[src/rtl/axi_b_resp_router_if.sv]
// Signal bundle for the B-response router: AW-grant push side, target B channel
// and the per-initiator B channels. The router uses 'slave'; its environment uses 'master'.
interface axi_b_resp_router_if #(
   parameter int PORTS    = 6,
   parameter int ID_WIDTH = 4
);
   localparam int PW = $clog2(PORTS);

   logic                      push_valid;
   logic                      push_ready;
   logic [PW-1:0]             push_port;

   logic [ID_WIDTH-1:0]       s_bid;
   logic [1:0]                s_bresp;
   logic                      s_bvalid;
   logic                      s_bready;

   logic [PORTS*ID_WIDTH-1:0] m_bid;
   logic [PORTS*2-1:0]        m_bresp;
   logic [PORTS-1:0]          m_bvalid;
   logic [PORTS-1:0]          m_bready;

   modport slave (
      input  push_valid, push_port, s_bid, s_bresp, s_bvalid, m_bready,
      output push_ready, s_bready, m_bid, m_bresp, m_bvalid
   );

   modport master (
      output push_valid, push_port, s_bid, s_bresp, s_bvalid, m_bready,
      input  push_ready, s_bready, m_bid, m_bresp, m_bvalid
   );
endinterface

[src/rtl/axi_b_resp_router.sv]
// In-order B-response router: remembers the granted initiator for each accepted AW and
// steers the target's B beats back through one registered output stage.
// Optional sticky protocol-error detection: define B_ROUTER_ERR_DETECT_EN.
module axi_b_resp_router #(
   parameter int PORTS    = 6,
   parameter int DEPTH    = 8,
   parameter int ID_WIDTH = 4
) (
   input  logic                       clk,
   input  logic                       resetn,
   axi_b_resp_router_if.slave         bus,
   output logic [$clog2(DEPTH+1)-1:0] outstanding,
   output logic                       err_unexpected
);
   localparam int PW = $clog2(PORTS);
   localparam int AW = $clog2(DEPTH);
   localparam int CW = $clog2(DEPTH+1);

   logic [PW-1:0]       fifo_mem [DEPTH];
   logic [AW:0]         wr_ptr_q, wr_ptr_d;
   logic [AW:0]         rd_ptr_q, rd_ptr_d;
   logic                fifo_full, fifo_empty;
   logic                push, accept, drain, sel_ready;

   logic                out_valid_q, out_valid_d;
   logic [PW-1:0]       out_port_q, out_port_d;
   logic [ID_WIDTH-1:0] out_bid_q, out_bid_d;
   logic [1:0]          out_bresp_q, out_bresp_d;

   // The extra pointer MSB separates a wrapped-full FIFO from an empty one.
   assign fifo_empty = (wr_ptr_q == rd_ptr_q);
   assign fifo_full  = (wr_ptr_q[AW] != rd_ptr_q[AW]) &&
                       (wr_ptr_q[AW-1:0] == rd_ptr_q[AW-1:0]);

   assign bus.push_ready = !fifo_full;
   assign push           = bus.push_valid && !fifo_full;

   // A held beat for a non-existent port has no ready to wait for, so it drains at once.
   always_comb begin
      // NOTE: every always_comb output gets a default first, so no path can infer a latch.
      sel_ready    = 1'b1;
      bus.m_bvalid = '0;
      for (int i = 0; i < PORTS; i++) begin
         if (out_port_q == PW'(i)) begin
            sel_ready       = bus.m_bready[i];
            bus.m_bvalid[i] = out_valid_q;
         end
      end
   end

   assign drain        = out_valid_q && sel_ready;
   assign bus.s_bready = !fifo_empty && (!out_valid_q || drain);
   assign accept       = bus.s_bvalid && bus.s_bready;

   assign bus.m_bid    = {PORTS{out_bid_q}};
   assign bus.m_bresp  = {PORTS{out_bresp_q}};

   assign outstanding  = CW'(wr_ptr_q - rd_ptr_q) + CW'(out_valid_q);

   always_comb begin
      wr_ptr_d    = wr_ptr_q;
      rd_ptr_d    = rd_ptr_q;
      out_valid_d = out_valid_q;
      out_port_d  = out_port_q;
      out_bid_d   = out_bid_q;
      out_bresp_d = out_bresp_q;
      if (push) begin
         wr_ptr_d = wr_ptr_q + 1'b1;
      end
      if (accept) begin
         rd_ptr_d    = rd_ptr_q + 1'b1;
         out_valid_d = 1'b1;
         out_port_d  = fifo_mem[rd_ptr_q[AW-1:0]];
         out_bid_d   = bus.s_bid;
         out_bresp_d = bus.s_bresp;
      end else if (drain) begin
         out_valid_d = 1'b0;
      end
   end

   // NOTE: state registers use non-blocking assignments so every flop samples pre-edge values.
   always_ff @(posedge clk or negedge resetn) begin
      if (!resetn) begin
         wr_ptr_q    <= '0;
         rd_ptr_q    <= '0;
         out_valid_q <= 1'b0;
         out_port_q  <= '0;
         out_bid_q   <= '0;
         out_bresp_q <= '0;
      end else begin
         wr_ptr_q    <= wr_ptr_d;
         rd_ptr_q    <= rd_ptr_d;
         out_valid_q <= out_valid_d;
         out_port_q  <= out_port_d;
         out_bid_q   <= out_bid_d;
         out_bresp_q <= out_bresp_d;
      end
   end

   // NOTE: storage is not reset; the pointers alone decide which entries are meaningful.
   always_ff @(posedge clk) begin
      if (push) begin
         fifo_mem[wr_ptr_q[AW-1:0]] <= bus.push_port;
      end
   end

`ifdef B_ROUTER_ERR_DETECT_EN
   logic err_q, err_d;
   logic push_port_ok;

   always_comb begin
      push_port_ok = 1'b0;
      for (int i = 0; i < PORTS; i++) begin
         if (bus.push_port == PW'(i)) push_port_ok = 1'b1;
      end
   end

   // Sticky: a B beat with nothing tracked, or a grant for a port that does not exist.
   always_comb begin
      err_d = err_q;
      if ((bus.s_bvalid && fifo_empty && !out_valid_q) || (push && !push_port_ok)) begin
         err_d = 1'b1;
      end
   end

   always_ff @(posedge clk or negedge resetn) begin
      if (!resetn) err_q <= 1'b0;
      else         err_q <= err_d;
   end

   assign err_unexpected = err_q;
`else
   assign err_unexpected = 1'b0;
`endif

endmodule

[src/flat_wrapper.sv]
// flat-port wrapper written by rule: the top's interface ports become plain ports
module axi_b_resp_router_flat 
#(
   parameter int PORTS    = 6,
   parameter int DEPTH    = 8,
   parameter int ID_WIDTH = 4
)
  (clk, resetn, outstanding, err_unexpected, bus_push_valid, bus_push_port, bus_s_bid, bus_s_bresp, bus_s_bvalid, bus_m_bready, bus_push_ready, bus_s_bready, bus_m_bid, bus_m_bresp, bus_m_bvalid);
  axi_b_resp_router_if #(.PORTS(PORTS), .ID_WIDTH(ID_WIDTH)) bus_i ();
  input  logic clk;
  input  logic resetn;
  output logic [$clog2(DEPTH+1)-1:0] outstanding;
  output logic err_unexpected;
  input wire logic [$bits(bus_i.push_valid)-1:0] bus_push_valid;
  input wire logic [$bits(bus_i.push_port)-1:0] bus_push_port;
  input wire logic [$bits(bus_i.s_bid)-1:0] bus_s_bid;
  input wire logic [$bits(bus_i.s_bresp)-1:0] bus_s_bresp;
  input wire logic [$bits(bus_i.s_bvalid)-1:0] bus_s_bvalid;
  input wire logic [$bits(bus_i.m_bready)-1:0] bus_m_bready;
  output wire logic [$bits(bus_i.push_ready)-1:0] bus_push_ready;
  output wire logic [$bits(bus_i.s_bready)-1:0] bus_s_bready;
  output wire logic [$bits(bus_i.m_bid)-1:0] bus_m_bid;
  output wire logic [$bits(bus_i.m_bresp)-1:0] bus_m_bresp;
  output wire logic [$bits(bus_i.m_bvalid)-1:0] bus_m_bvalid;
  assign bus_i.push_valid = bus_push_valid;
  assign bus_i.push_port = bus_push_port;
  assign bus_i.s_bid = bus_s_bid;
  assign bus_i.s_bresp = bus_s_bresp;
  assign bus_i.s_bvalid = bus_s_bvalid;
  assign bus_i.m_bready = bus_m_bready;
  assign bus_push_ready = bus_i.push_ready;
  assign bus_s_bready = bus_i.s_bready;
  assign bus_m_bid = bus_i.m_bid;
  assign bus_m_bresp = bus_i.m_bresp;
  assign bus_m_bvalid = bus_i.m_bvalid;
  axi_b_resp_router #(.PORTS(PORTS), .DEPTH(DEPTH), .ID_WIDTH(ID_WIDTH)) u_core (.clk(clk), .resetn(resetn), .bus(bus_i), .outstanding(outstanding), .err_unexpected(err_unexpected));
endmodule
[config.mk]
export PLATFORM = ihp-sg13g2
export DESIGN_NAME = axi_b_resp_router_flat
export DESIGN_NICKNAME = d
export VERILOG_FILES = /design/src/rtl/axi_b_resp_router_if.sv /design/src/rtl/axi_b_resp_router.sv /design/src/flat_wrapper.sv
export SDC_FILE = /design/constraint.sdc
export NUM_CORES = 1
export LEC_CHECK = 0
export ABC_AREA = 1
export ABC_CLOCK_PERIOD_IN_PS = 1150
export BUFFER_PORTS_ARGS = -buffer_cell sg13g2_buf_2
export CORE_ASPECT_RATIO = 2
export CORE_MARGIN = 24
export CORE_UTILIZATION = 49
export CTS_CLUSTER_DIAMETER = 100
export CTS_CLUSTER_SIZE = 4
export DETAILED_ROUTE_END_ITERATION = 12
export PLACE_DENSITY = 0.78
export SYNTH_ARGS = -nofsm -noshare
export SYNTH_HDL_FRONTEND = slang
export SYNTH_SLANG_ARGS = --single-unit
[constraint.sdc]
create_clock -name clk -period 1.15 [get_ports clk]
set_input_delay 0.1725 -clock clk [delete_from_list [all_inputs] [get_ports clk]]
set_output_delay 0.1725 -clock clk [all_outputs]
set_load 0.01 [all_outputs]
; Word-level counts from Yosys, hierarchy flattened
; Memories as Yosys holds them, arrays and structs flattened. A register that Yosys moved wholly into a read port is not among the register bits.
; Cells that the tools add are included.
[classes]
n_mux = 16
addsub = 4
reduce_logical = 12
eq_ne = 8
[ops]
columns = cell, n
row1 = $mux 1, 16
row2 = $add 4x1->4 const B, 2
row3 = $eq 3x2->1 const B, 2
row4 = $eq 3x3->1 const B, 2
row5 = $logic_and 1x1->1, 5
row6 = $add 4x1->4, 1
row7 = $eq 4x4->1, 1
row8 = $logic_not 1->1, 4
row9 = $sub 4x4->4, 1
row10 = $eq 3x1->1 const B, 1
row11 = $eq 3x3->1, 1
row12 = $logic_not 3->1, 1
row13 = $reduce_bool 2->1, 1
row14 = $logic_or 1x1->1, 1
row15 = $ne 1x1->1, 1
[word_totals]
elab_cells = 46
ram_bits = 24
ff_bits = 15
memories = 1
[mem_list]
columns = name, depth, width, rd, rd_clocked_by_memory_dff, wr, line_no
row1 = u_core.fifo_mem, 8, 3, 1, 1, 1, axi_b_resp_router.sv:19  ; logic [PW-1:0] fifo_mem [DEPTH];

; Logic depth before layout (Yosys ltp)
; Gate-level depths: netlist of the first run.
[depth]
ltp_word = 12
depth_mapped = 11
ltp_nobuf = 10

; Worst setup path before layout of the first run
; OpenSTA, ideal clock, no wires.
[synth_path]
kind = flip-flop to flip-flop
start = register u_core.wr_ptr_q[0]
end = register u_core.rd_ptr_q[0]
slack_ns = -0.001
t_arrival_ns = 1.033
path_buffers = 1
setup_ns = 0.118
stages_incl_launch_ff = 11
required_ns = 1.032
cell_sequence = dfrbpq_1 inv_2 nand2_1 nand2_1 nor3_1 nor2b_1 inv_1 nand3_1 buf_4 nand2_1 nand2_1
[synth_between]
elab_chain_cells = 4
[synth_lines]
columns = element, line_no
row1 = from (decl), axi_b_resp_router.sv:20  ; logic [AW:0] wr_ptr_q, wr_ptr_d;
row2 = from (signal assigned), axi_b_resp_router.sv:91  ; wr_ptr_q <= wr_ptr_d;
row3 = $eq 4x4->1, axi_b_resp_router.sv:31  ; assign fifo_empty = (wr_ptr_q == rd_ptr_q);
row4 = $logic_not 1->1, axi_b_resp_router.sv:52  ; assign bus.s_bready = !fifo_empty && (!out_valid_q || drain);
row5 = $logic_and 1x1->1, axi_b_resp_router.sv:52
row6 = $logic_and 1x1->1, axi_b_resp_router.sv:53  ; assign accept = bus.s_bvalid && bus.s_bready;
row7 = to (signal assigned), axi_b_resp_router.sv:92  ; rd_ptr_q <= rd_ptr_d;
row8 = to (decl), axi_b_resp_router.sv:21  ; logic [AW:0] rd_ptr_q, rd_ptr_d;
; Every way passes these cells.
; A chain may end at the register's enable or synchronous reset.

; Worst setup path in the final report of the first run
[layout_path]
start = register u_core.wr_ptr_q[0]
end = output port outstanding[3]
[layout_between]
elab_chain_cells = 2
[layout_lines]
columns = element, line_no
row1 = $sub 4x4->4, axi_b_resp_router.sv:58  ; assign outstanding = CW'(wr_ptr_q - rd_ptr_q) + CW'(out_valid_q);
row2 = $add 4x1->4, axi_b_resp_router.sv:58
row3 = to (decl), flat_wrapper.sv:12  ; output logic [$clog2(DEPTH+1)-1:0] outstanding;
; Every way passes these cells.

==> results.toml, run 1 <==
[floorplanning]
rows = 35
ios = 68
dieArea_sq_um = 21400
start_util_pct = 50.7
tap_cells = 0
die_h_microns = 184
core_area_sq_um = 8950
die_w_microns = 116

[timing]
finalClockSkew_ns = 0.00500
worstMarginPinSlew_ns = 0.259
fin_crit_ns = 1.35
drv_slew = 0
setup_violations = 45
fmax_mhz = 743
finalHoldViolCount = 0
drv_fanout = 0
rsz0062_at_grt = "yes"
layout_setup_ws_ns = -0.196
maxSlewHeadroom_pct = 89.7
min_period_over_period_pct = 117

[clock_tree]
ctsHtreeMaxLevel = 3
cts_buffers = 9
clk_latency_ns = 0.23
cts.sinks = 42
clk_pin_slew_ns = 0.05
cts_tree = "done"
root_buffer = "buf_4"
cts_buffer_depth = 2

[cells_and_area]
final_nets = 483
drive_gt1_share_pct = 32.7
diodes = 0
synthToLayoutAreaGrowth_pct = 33.4

[synth]
ys.flop_type = "dfrbpq_1"
yosys.area_share.simple_pct = 37.7
yosysMostFrequentCell = "nand2_1"
synth.avg_cell_area_sq_um = 13.8
ys_top_cells_by_count = "85 x nand2_1, 42 x dfrbpq_1, 39 x buf_1"
synth.distinct_cells = 23
synth_area_leaders = "dfrbpq_1 45%, nand2_1 14%, buf_1 6.2%"
synthMuxAreaShare_pct = 0
ys_warn_count = 1
synth_top_cell_by_area = "dfrbpq_1"
synthXorXnorAreaFrac_pct = 4.79
syn-cell-area_sq_um = 4540
synth_seq_cells = 42
synth_comb_area_leader = "simple AND/OR/NAND/NOR gates"
synth_compound_area_share_pct = 1.20
synth.top_cell.area_share_pct = 45.3
synthCells = 330
yosysSeqAreaShare_pct = 45.3

[pwr]
seqPwrFrac_pct = 37.9
power_switching_mw = 3.05
powerDensity_nw_per_um2 = 1410
power_mw = 8.55
combPwrFrac_pct = 54.6
internal_power_mw = 5.51
switching_share_pct = 35.6
max-vdd-ir-drop_mv = 14.9
clkPwrFrac_pct = 7.5
p_leak_nw = 221

[critical_path]
r2r-start = "u_core.wr_ptr_q[1]$_DFFE_PN0P_"
regToRegEndpoint = "u_core.fifo_mem[6][0]$_DFFE_PP_"
cpMaxStageDelayCell = "dfrbpq_2"
cp_num_buf_inv = 3
cp.depth = 10
end_kind = "output port"
startpoint_type = "flop"
cp.arrival_ns = 1.17
r2r_cells = 13
worstSetupPathType = "flop to output port"
startpoint = "u_core.wr_ptr_q[0]$_DFFE_PN0P_"
crit_chain = "inv_2, nand2_2, buf_2, nand2_2, nor2b_2, nand2_2, nand2_2, a21oi_2, xnor2_1, buf_2"
endpoint = "outstanding[3]"
rrSetupSlack_ns = -0.18
cp.required_ns = 0.98
crit_top_cell = "nand2_2"
crit_family = "simple AND/OR/NAND/NOR gates"
crit_fanout = 3
slowest_delay_ns = 0.20

[grt]
track_usage_pct = 7.15
grt_pass1_vias = 2458
antenna_found_initial = 0
grt_pass1_wl_microns = 16600
grt_max_degree = 9
grt_overflow_total = 0

[outcome]
violations = "negative setup slack"
status = "finished with violations"

[min_path]
min-delay-path-class = "input pin to flop"
holdPathStages = 3

[place]
numPortBuffers = 66
gp_congestion = 0.558
dp_hpwl_microns = 8600
pre_cts_ws_ns = -0.0575

[drt]
first_pass_iters = 4
top_layer = "Metal5"
wl_metal2_microns = 6720
drc = 0
wirelength_microns = 11000
routed_via_density = 5.64
ant_nets = 0
drt_iter0_drc = 200
metal3_length_microns = 3630
route.metal4.wl_microns = 660
wire_per_inst_microns = 23.6
num_vias = 2638

[run]
max_cap_violations = 0
## worst min-delay path, cell delays in order
cell     delay [ns]
buf_2          0.06
nand3_1        0.04
nand2_1        0.04
## timing repair
| item | in CTS | in global routing |
|---|---|---|
| hold buffers | 0 | 0 |
| pin swaps | 14 | 9 |
| endpoints found under the setup margin | 42 | 52 |
| endpoints found under the hold margin | 0 | 0 |
| resized for setup | 35 | 24 |
| setup buffers | 13 | 4 |
## kinds of logic after synthesis
family,count (synthesis)
simple gates,202
buf+inv,63
flops,42
xor+xnor,15
compound gates,6
other cells,2
## routing by layer
metal | vias to the layer above | global-route usage (%)
Metal3 | 110 | 7.89
Metal1 | 1338 | -
Metal2 | 1184 | 22.8
Metal5 | - | 0
Metal4 | 6 | 0
## sequential cells by signal (all words and copies together), names as in the netlist
name	flops
u_core.out_bresp_q	2
u_core.out_valid_q	1
u_core.fifo_mem	24
u_core.rd_ptr_q	4
u_core.wr_ptr_q	4
u_core.out_port_q	3
u_core.out_bid_q	4
## power by group through the flow
stage               Combinational [mW]  Sequential [mW]  Clock (mW)
finish                            4.67             3.24       0.638
global route                      5.10             3.30       0.708
CTS                               4.33             3.23       0.648
detailed placement                3.88             3.23           0
global placement                  3.79             3.20           0
floorplan                         2.30             3.18           0
## per-stage QoR
| step | hold WS (ns) | std cells | utilization (%) | setup TNS (ns) | cell area (sq um) |
|---|---|---|---|---|---|
| after floorplan | 0.264 | 353 | - | 0 | 4710 |
| after global placement | 0.276 | 438 | 61.1 | -0.161 | 5470 |
| after detailed placement | 0.279 | 438 | 61.1 | -0.537 | 5470 |
| after CTS | 0.109 | 466 | 65.9 | -2.80 | 5900 |
| after global routing | 0.0975 | 468 | 67.7 | -9.34 | 6060 |
| final | 0.115 | 468 | 67.7 | -4.88 | 6060 |
## how the worst min path moves through the flow
stage                                            endpoint  slack (ns)                            start
after floorplan           u_core.fifo_mem[1][1]$_DFFE_PP_        0.26  u_core.fifo_mem[1][1]$_DFFE_PP_
after global placement    u_core.fifo_mem[2][0]$_DFFE_PP_        0.28  u_core.fifo_mem[2][0]$_DFFE_PP_
after detailed placement  u_core.fifo_mem[7][1]$_DFFE_PP_        0.28  u_core.fifo_mem[7][1]$_DFFE_PP_
after CTS                 u_core.out_bid_q[2]$_DFFE_PN0P_        0.11                     bus_s_bid[2]
after global routing      u_core.out_bid_q[1]$_DFFE_PN0P_         0.1                     bus_s_bid[1]
final                     u_core.out_bid_q[2]$_DFFE_PN0P_        0.12                     bus_s_bid[2]
## area by class of cell
type,instances,area (sq um)
clock buffers,9,131
clock inverters,6,32.7
fillers,446,2890
inverters,16,94.3
multi-input cells,223,2120
flip-flops and latches,42,2070
tie cells,25,181
repair buffers,147,1430
## cells in the final DEF, fill, tap and decap left out, types with 8 or more instances in the layout
| master | count |
|---|---|
| buf_4 | 14 |
| nand2_1 | 71 |
| nand4_1 | 26 |
| nor2_1 | 20 |
| inv_1 | 18 |
| buf_2 | 85 |
| nor2b_1 | 10 |
| dfrbpq_1 | 35 |
| buf_1 | 48 |
| buf_8 | 8 |
| tiehi | 24 |
| nand3_1 | 31 |
| nand2_2 | 16 |
| xnor2_1 | 8 |
No activity file was read; power rests on OpenSTA's default activity.
==> inputs of run 2 (changes only) <==
Settings changed: ABC_AREA 1 to not set, CORE_UTILIZATION 49 to 48.
==> run 2 against run 1 <==
The run still ends with negative setup slack unresolved. Cell count decreased by 29%. Non-clock buffer count decreased by 26. Hold slack better by 0.019 ns. Core utilization is 2.3 points lower. Total power down 11%. Worst setup slack worse by 0.029 ns. Critical path depth down 1. Global-route usage down 1.3 points.
==> results.toml, run 2 <==
[synth]
yosysMostFrequentCell = "dfrbpq_1"
synth.distinct_cells = 31
synth_top_cell_by_area = "dfrbpq_1"
synth_area_leaders = "dfrbpq_1 50%, mux2_1 14%, buf_1 5.7%"
ys.flop_type = "dfrbpq_1"
synthCells = 208
synth.top_cell.area_share_pct = 50.1
syn-cell-area_sq_um = 4110
ys_warn_count = 1
yosysSeqAreaShare_pct = 50.1
synth_seq_cells = 42
synth.avg_cell_area_sq_um = 19.8
ys_top_cells_by_count = "42 x dfrbpq_1, 32 x buf_1, 32 x mux2_1"

[grt]
antenna_found_initial = 0
grt_overflow_total = 0
grt_pass1_wl_microns = 12300
track_usage_pct = 5.87
grt_pass1_vias = 1761
grt_max_degree = 9

[timing]
drv_fanout = 0
fmax_mhz = 727
finalClockSkew_ns = 0.00504
setup_violations = 45
rsz0062_at_grt = "yes"
fin_crit_ns = 1.38
min_period_over_period_pct = 120
drv_slew = 0
maxSlewHeadroom_pct = 91.3
layout_setup_ws_ns = -0.226
finalHoldViolCount = 0
worstMarginPinSlew_ns = 0.219

[critical_path]
cpMaxStageDelayCell = "nand4_1"
cp.required_ns = 1.26
worstSetupPathType = "flop to flop"
cp.arrival_ns = 1.49
slowest_delay_ns = 0.21
end_kind = "flop"
crit_chain = "buf_1, buf_2, xnor2_1, nand4_1, and2_2, nor2b_2, nand3_1, buf_4, mux2_1"
rrSetupSlack_ns = -0.23
crit_fanout = 5
startpoint_type = "flop"

[cells_and_area]
synthToLayoutAreaGrowth_pct = 29.4
largest_reg_flops = 24
diodes = 0
drive_gt1_share_pct = 38.2
most-common-layout-cells = "76 x buf_2, 37 x buf_1, 33 x dfrbpq_1"
final_nets = 345
final_common_cell = "buf_2"
layout.cells.non_filler = 330

[pwr]
clkPwrFrac_pct = 8.3
combPwrFrac_pct = 47.9
seqPwrFrac_pct = 43.8
power_switching_mw = 2.31
powerDensity_nw_per_um2 = 1440
internal_power_mw = 5.33
switching_share_pct = 30.2
p_leak_nw = 215
max-vdd-ir-drop_mv = 14.8

[clock_tree]
ctsHtreeMaxLevel = 3
root_buffer = "buf_4"
ctsHoldBuffers = 0
cts_tree = "done"
cts_buffers = 9
clk_pin_slew_ns = 0.05
cts.sinks = 42
clk_latency_ns = 0.23
cts_buffer_depth = 2

[floorplanning]
die_w_microns = 113
die_h_microns = 179
start_util_pct = 50.5
rows = 33
ios = 68
dieArea_sq_um = 20300
core_area_sq_um = 8140
tap_cells = 0

[drt]
routed_via_density = 5.29
first_pass_iters = 4
drt_iter0_drc = 69
wirelength_microns = 8520
wl_metal2_microns = 5040
num_vias = 1745
ant_nets = 0
top_layer = "Metal4"
metal3_length_microns = 3320
wire_per_inst_microns = 25.8
drc = 0
route.metal4.wl_microns = 157

[place]
numPortBuffers = 66
pre_cts_ws_ns = -0.0396
dp.cells = 304
gp_congestion = 0.553
dp_hpwl_microns = 6800

[outcome]
status = "finished with violations"
violations = "negative setup slack"

[run]
max_cap_violations = 0

[min_path]
min-delay-path-class = "input pin to flop"
## run 2: cell count changes after synthesis, moves of 5 or more
cell | previous run | this run
nand4_1 | 26 | 1
nand2b_1 | 2 | 7
nor2_1 | 23 | 9
nand2_1 | 85 | 9
buf_1 | 39 | 32
inv_1 | 14 | 4
nor4_1 | 8 | 0
mux4_1 | 0 | 6
o21ai_1 | 0 | 6
mux2_1 | 0 | 32
nor2b_1 | 14 | 3
nand3_1 | 31 | 6
## run 2: path summary, 6_finish.rpt
path | start | endpoint | depth (start not counted)
worst max-delay path | u_core.wr_ptr_q[1]$_DFFE_PN0P_ | u_core.fifo_mem[2][2]$_DFFE_PP_ | 9
worst min-delay path | bus_s_bresp[1] | u_core.out_bresp_q[1]$_DFFE_PN0P_ | 2
worst max register to register | u_core.wr_ptr_q[1]$_DFFE_PN0P_ | u_core.fifo_mem[2][2]$_DFFE_PP_ | 9
worst min register to register | u_core.out_port_q[2]$_DFFE_PN0P_ | u_core.out_port_q[2]$_DFFE_PN0P_ | 2
max in group asynchronous | resetn | u_core.out_port_q[0]$_DFFE_PN0P_ | 2
min in group asynchronous | resetn | u_core.wr_ptr_q[2]$_DFFE_PN0P_ | 1
## run 2: repair_timing
action / 4_1_cts / 5_1_grt
gates cloned: 0 / 0
resized for setup: 17 / 26
endpoints found under the setup margin: 32 / 49
setup buffers: 9 / 7
pin swaps: 9 / 18
## run 2: per-layer routing
layer   GRT usage (%)  vias to the layer above
Metal5              0                        -
Metal4          0.235                        0
Metal3           7.75                       35
Metal2           16.5                      773
Metal1              -                      937
## run 2: power by group through the flow
stage | Clock [mW] | Combinational (mW) | Sequential, mW
after floorplan | 0 | 2.22 | 3.32
after global placement | 0 | 3.23 | 3.34
after detailed placement | 0 | 3.28 | 3.36
after CTS | 0.645 | 3.46 | 3.34
after global routing | 0.709 | 3.98 | 3.42
final | 0.631 | 3.66 | 3.35
## run 2: cell type report
cell class	count	area [sq um]
Fill cell	391	2820
Sequential cell	42	2070
Multi-Input combinational cell	123	1760
Timing Repair Buffer	121	1120
Tie cell	25	181
Clock buffer	9	131
Clock inverter	6	32.7
Inverter	4	21.8
## run 2: cells by family (layout without fill, tap and decap cells)
group                     after synthesis  in the layout  share of synthesized area [%]
xor gates and xnor gates               16             16                           5.65
DFF                                    42             42                           50.1
and+or+nand+nor                        56             56                           12.4
muxes                                  38             38                           19.7
other                                   2             25                          0.353
buffers and inverters                  41            140                           9.01
AOI/OAI and AO/OA                      13             13                           2.87
## run 2: critical path, delay by kind of cell (launching register included)
family | cells | cell delay, ns
xor gates and xnor gates | 1 | 0.14
buffers and inverters | 3 | 0.25
DFF | 1 | 0.19
and+or+nand+nor | 4 | 0.53
muxes | 1 | 0.16
## run 2: per-stage QoR
step	power [mW]	hold slack (ns)	TNS (ns)	util, %	area (sq um)
after floorplan	5.54	0.263	-0.596	-	4290
after global placement	6.56	0.308	-0.0906	59.8	4870
after detailed placement	6.65	0.305	-0.261	59.8	4870
after CTS	7.45	0.120	-2.92	63.5	5170
after global routing	8.11	0.105	-10.05	65.3	5320
final	7.64	0.134	-7.51	65.3	5320
==> inputs of run 3 (changes only) <==
Settings changed: ABC_CLOCK_PERIOD_IN_PS 1150 to not set, REMOVE_ABC_BUFFERS set to 1.
==> run 3 against run 2 <==
The run still ends with negative setup slack unresolved. Hold slack lost 0.0040 ns. Clock skew shrank 0.0013 ns. First-iteration DRC count grew 77%. Largest cell class unchanged. Combinational power grew 5.5%. Critical path type is now flop to output port. Critical path depth shrank 1. Sequential share of layout area shrank 1.4 points. Wire length grew 6.5%. Count of clock-buffer cells in the layout is the same. Sequential power is essentially flat.
==> results.toml, run 3 (synthesized netlist as in run 2, its figures left out) <==
[critical_path]
r2r-start = "u_core.rd_ptr_q[0]$_DFFE_PN0P_"
cpMaxStageDelayCell = "dfrbpq_1"
crit_chain = "buf_2, nor2b_2, nand3_1, buf_1, a21oi_2, o21ai_1, xor2_1, buf_2"
crit_fanout = 3
startpoint_type = "flop"
slowest_delay_ns = 0.19
crit_family = "buffers and inverters"
regToRegEndpoint = "u_core.rd_ptr_q[1]$_DFFE_PN0P_"
cp.arrival_ns = 1.19
end_kind = "output port"
cp.required_ns = 0.98
cp_num_buf_inv = 3
worstSetupPathType = "flop to output port"
r2r_cells = 11
rrSetupSlack_ns = -0.18
crit_top_cell = "buf_2"

[floorplanning]
rows = 33
dieArea_sq_um = 20300
ios = 68
tap_cells = 0
start_util_pct = 50.5
core_area_sq_um = 8140
die_h_microns = 179
die_w_microns = 113

[clock_tree]
root_buffer = "buf_4"
cts_tree = "done"
ctsHtreeMaxLevel = 3
cts_buffer_depth = 2
clk_latency_ns = 0.23
ctsHoldBuffers = 0
cts_buffers = 9
clk_pin_slew_ns = 0.05
cts.sinks = 42

[pwr]
powerDensity_nw_per_um2 = 1430
max-vdd-ir-drop_mv = 19.3
p_leak_nw = 208

[drt]
num_vias = 1864
first_pass_iters = 4
routed_via_density = 5.34
ant_nets = 0
drt_iter0_drc = 122
wirelength_microns = 9070
wire_per_inst_microns = 26.0
drc = 0

[outcome]
violations = "negative setup slack"
status = "finished with violations"

[run]
max_cap_violations = 0

[grt]
antenna_found_initial = 0
grt_max_degree = 9
track_usage_pct = 6.17
grt_pass1_vias = 1762
grt_pass1_wl_microns = 13000
grt_overflow_total = 0

[cells_and_area]
drive_gt1_share_pct = 33.5
most-common-layout-cells = "76 x buf_2, 51 x buf_1, 41 x dfrbpq_1"
diodes = 0
largest_reg_flops = 24
synthToLayoutAreaGrowth_pct = 33.3
final_common_cell = "buf_2"
layout.cells.non_filler = 349
utilization_pct = 67.3
final_nets = 364

[place]
numPortBuffers = 66
dp_hpwl_microns = 6950
dp.cells = 312
gp_congestion = 0.521

[timing]
rsz0062_at_grt = "yes"
finalHoldViolCount = 0
fin_crit_ns = 1.36
setup_violations = 47
maxSlewHeadroom_pct = 90.3
drv_fanout = 0
worstMarginPinSlew_ns = 0.244
fmax_mhz = 734
min_period_over_period_pct = 118
drv_slew = 0
layout_setup_ws_ns = -0.212
finalClockSkew_ns = 0.00379

[min_path]
hold-path-endpoint = "u_core.out_bid_q[1]$_DFFE_PN0P_"
min-delay-path-class = "input pin to flop"
holdPathStages = 2
hold_start = "bus_s_bid[1]"
[run 3: area by class of cell]
cell class,instances,area [sq um]
clock inverters,6,32.7
repair buffers,140,1330
multi-input cells,123,1720
flip-flops and latches,42,2060
tie cells,25,181
inverters,4,21.8
fillers,381,2670
clock buffers,9,131
[run 3: power by group]
group	switching [mW]	total [mW]	internal, mW
Clock	0.353	0.657	0.303
Combinational	1.69	3.86	2.17
Sequential	0.349	3.34	2.99
[run 3: how the worst max path moves through the flow]
stage                                           end  slack (ns)  depth (start not counted)                             start
global route                         outstanding[3]       -0.31                          8    u_core.wr_ptr_q[1]$_DFFE_PN0P_
CTS                                  outstanding[3]       -0.20                          8    u_core.wr_ptr_q[1]$_DFFE_PN0P_
finish                               outstanding[3]       -0.21                          8    u_core.wr_ptr_q[1]$_DFFE_PN0P_
global placement     u_core.rd_ptr_q[1]$_DFFE_PN0P_       -0.06                          7  u_core.out_port_q[1]$_DFFE_PN0P_
detailed placement   u_core.rd_ptr_q[1]$_DFFE_PN0P_       -0.07                          7  u_core.out_port_q[2]$_DFFE_PN0P_
floorplan           u_core.fifo_mem[3][0]$_DFFE_PP_       -0.30                          6    u_core.rd_ptr_q[0]$_DFFE_PN0P_
[run 3: per-stage QoR]
| stage | setup TNS [ns] | total power, mW | setup WS, ns | instance area (sq um) | hold WS [ns] |
|---|---|---|---|---|---|
| after floorplan | -10.38 | 5.13 | -0.300 | 3930 | 0.264 |
| final | -5.61 | 7.85 | -0.212 | 5480 | 0.130 |
| after global routing | -10.62 | 8.30 | -0.312 | 5480 | 0.104 |
| after detailed placement | -1.33 | 6.73 | -0.0669 | 4960 | 0.311 |
| after global placement | -0.857 | 6.64 | -0.0576 | 4960 | 0.308 |
| after CTS | -4.11 | 7.67 | -0.197 | 5370 | 0.126 |
[run 3: repair_timing]
item                       CTS  global route
resized for setup           24            10
setup buffers               22             6
pin swaps                   17            11
setup endpoints to repair   41            49
[run 3: routing by layer]
metal / global-route usage [%] / share of wire (%) / vias to the layer above / wire length, microns
Metal1: - / - / 973 / -
Metal2: 19.7 / 66 / 853 / 6020
Metal3: 6.51 / 32 / 38 / 2880
Metal4: 0 / 2.0 / 0 / 178
Metal5: 0 / 0 / - / 0
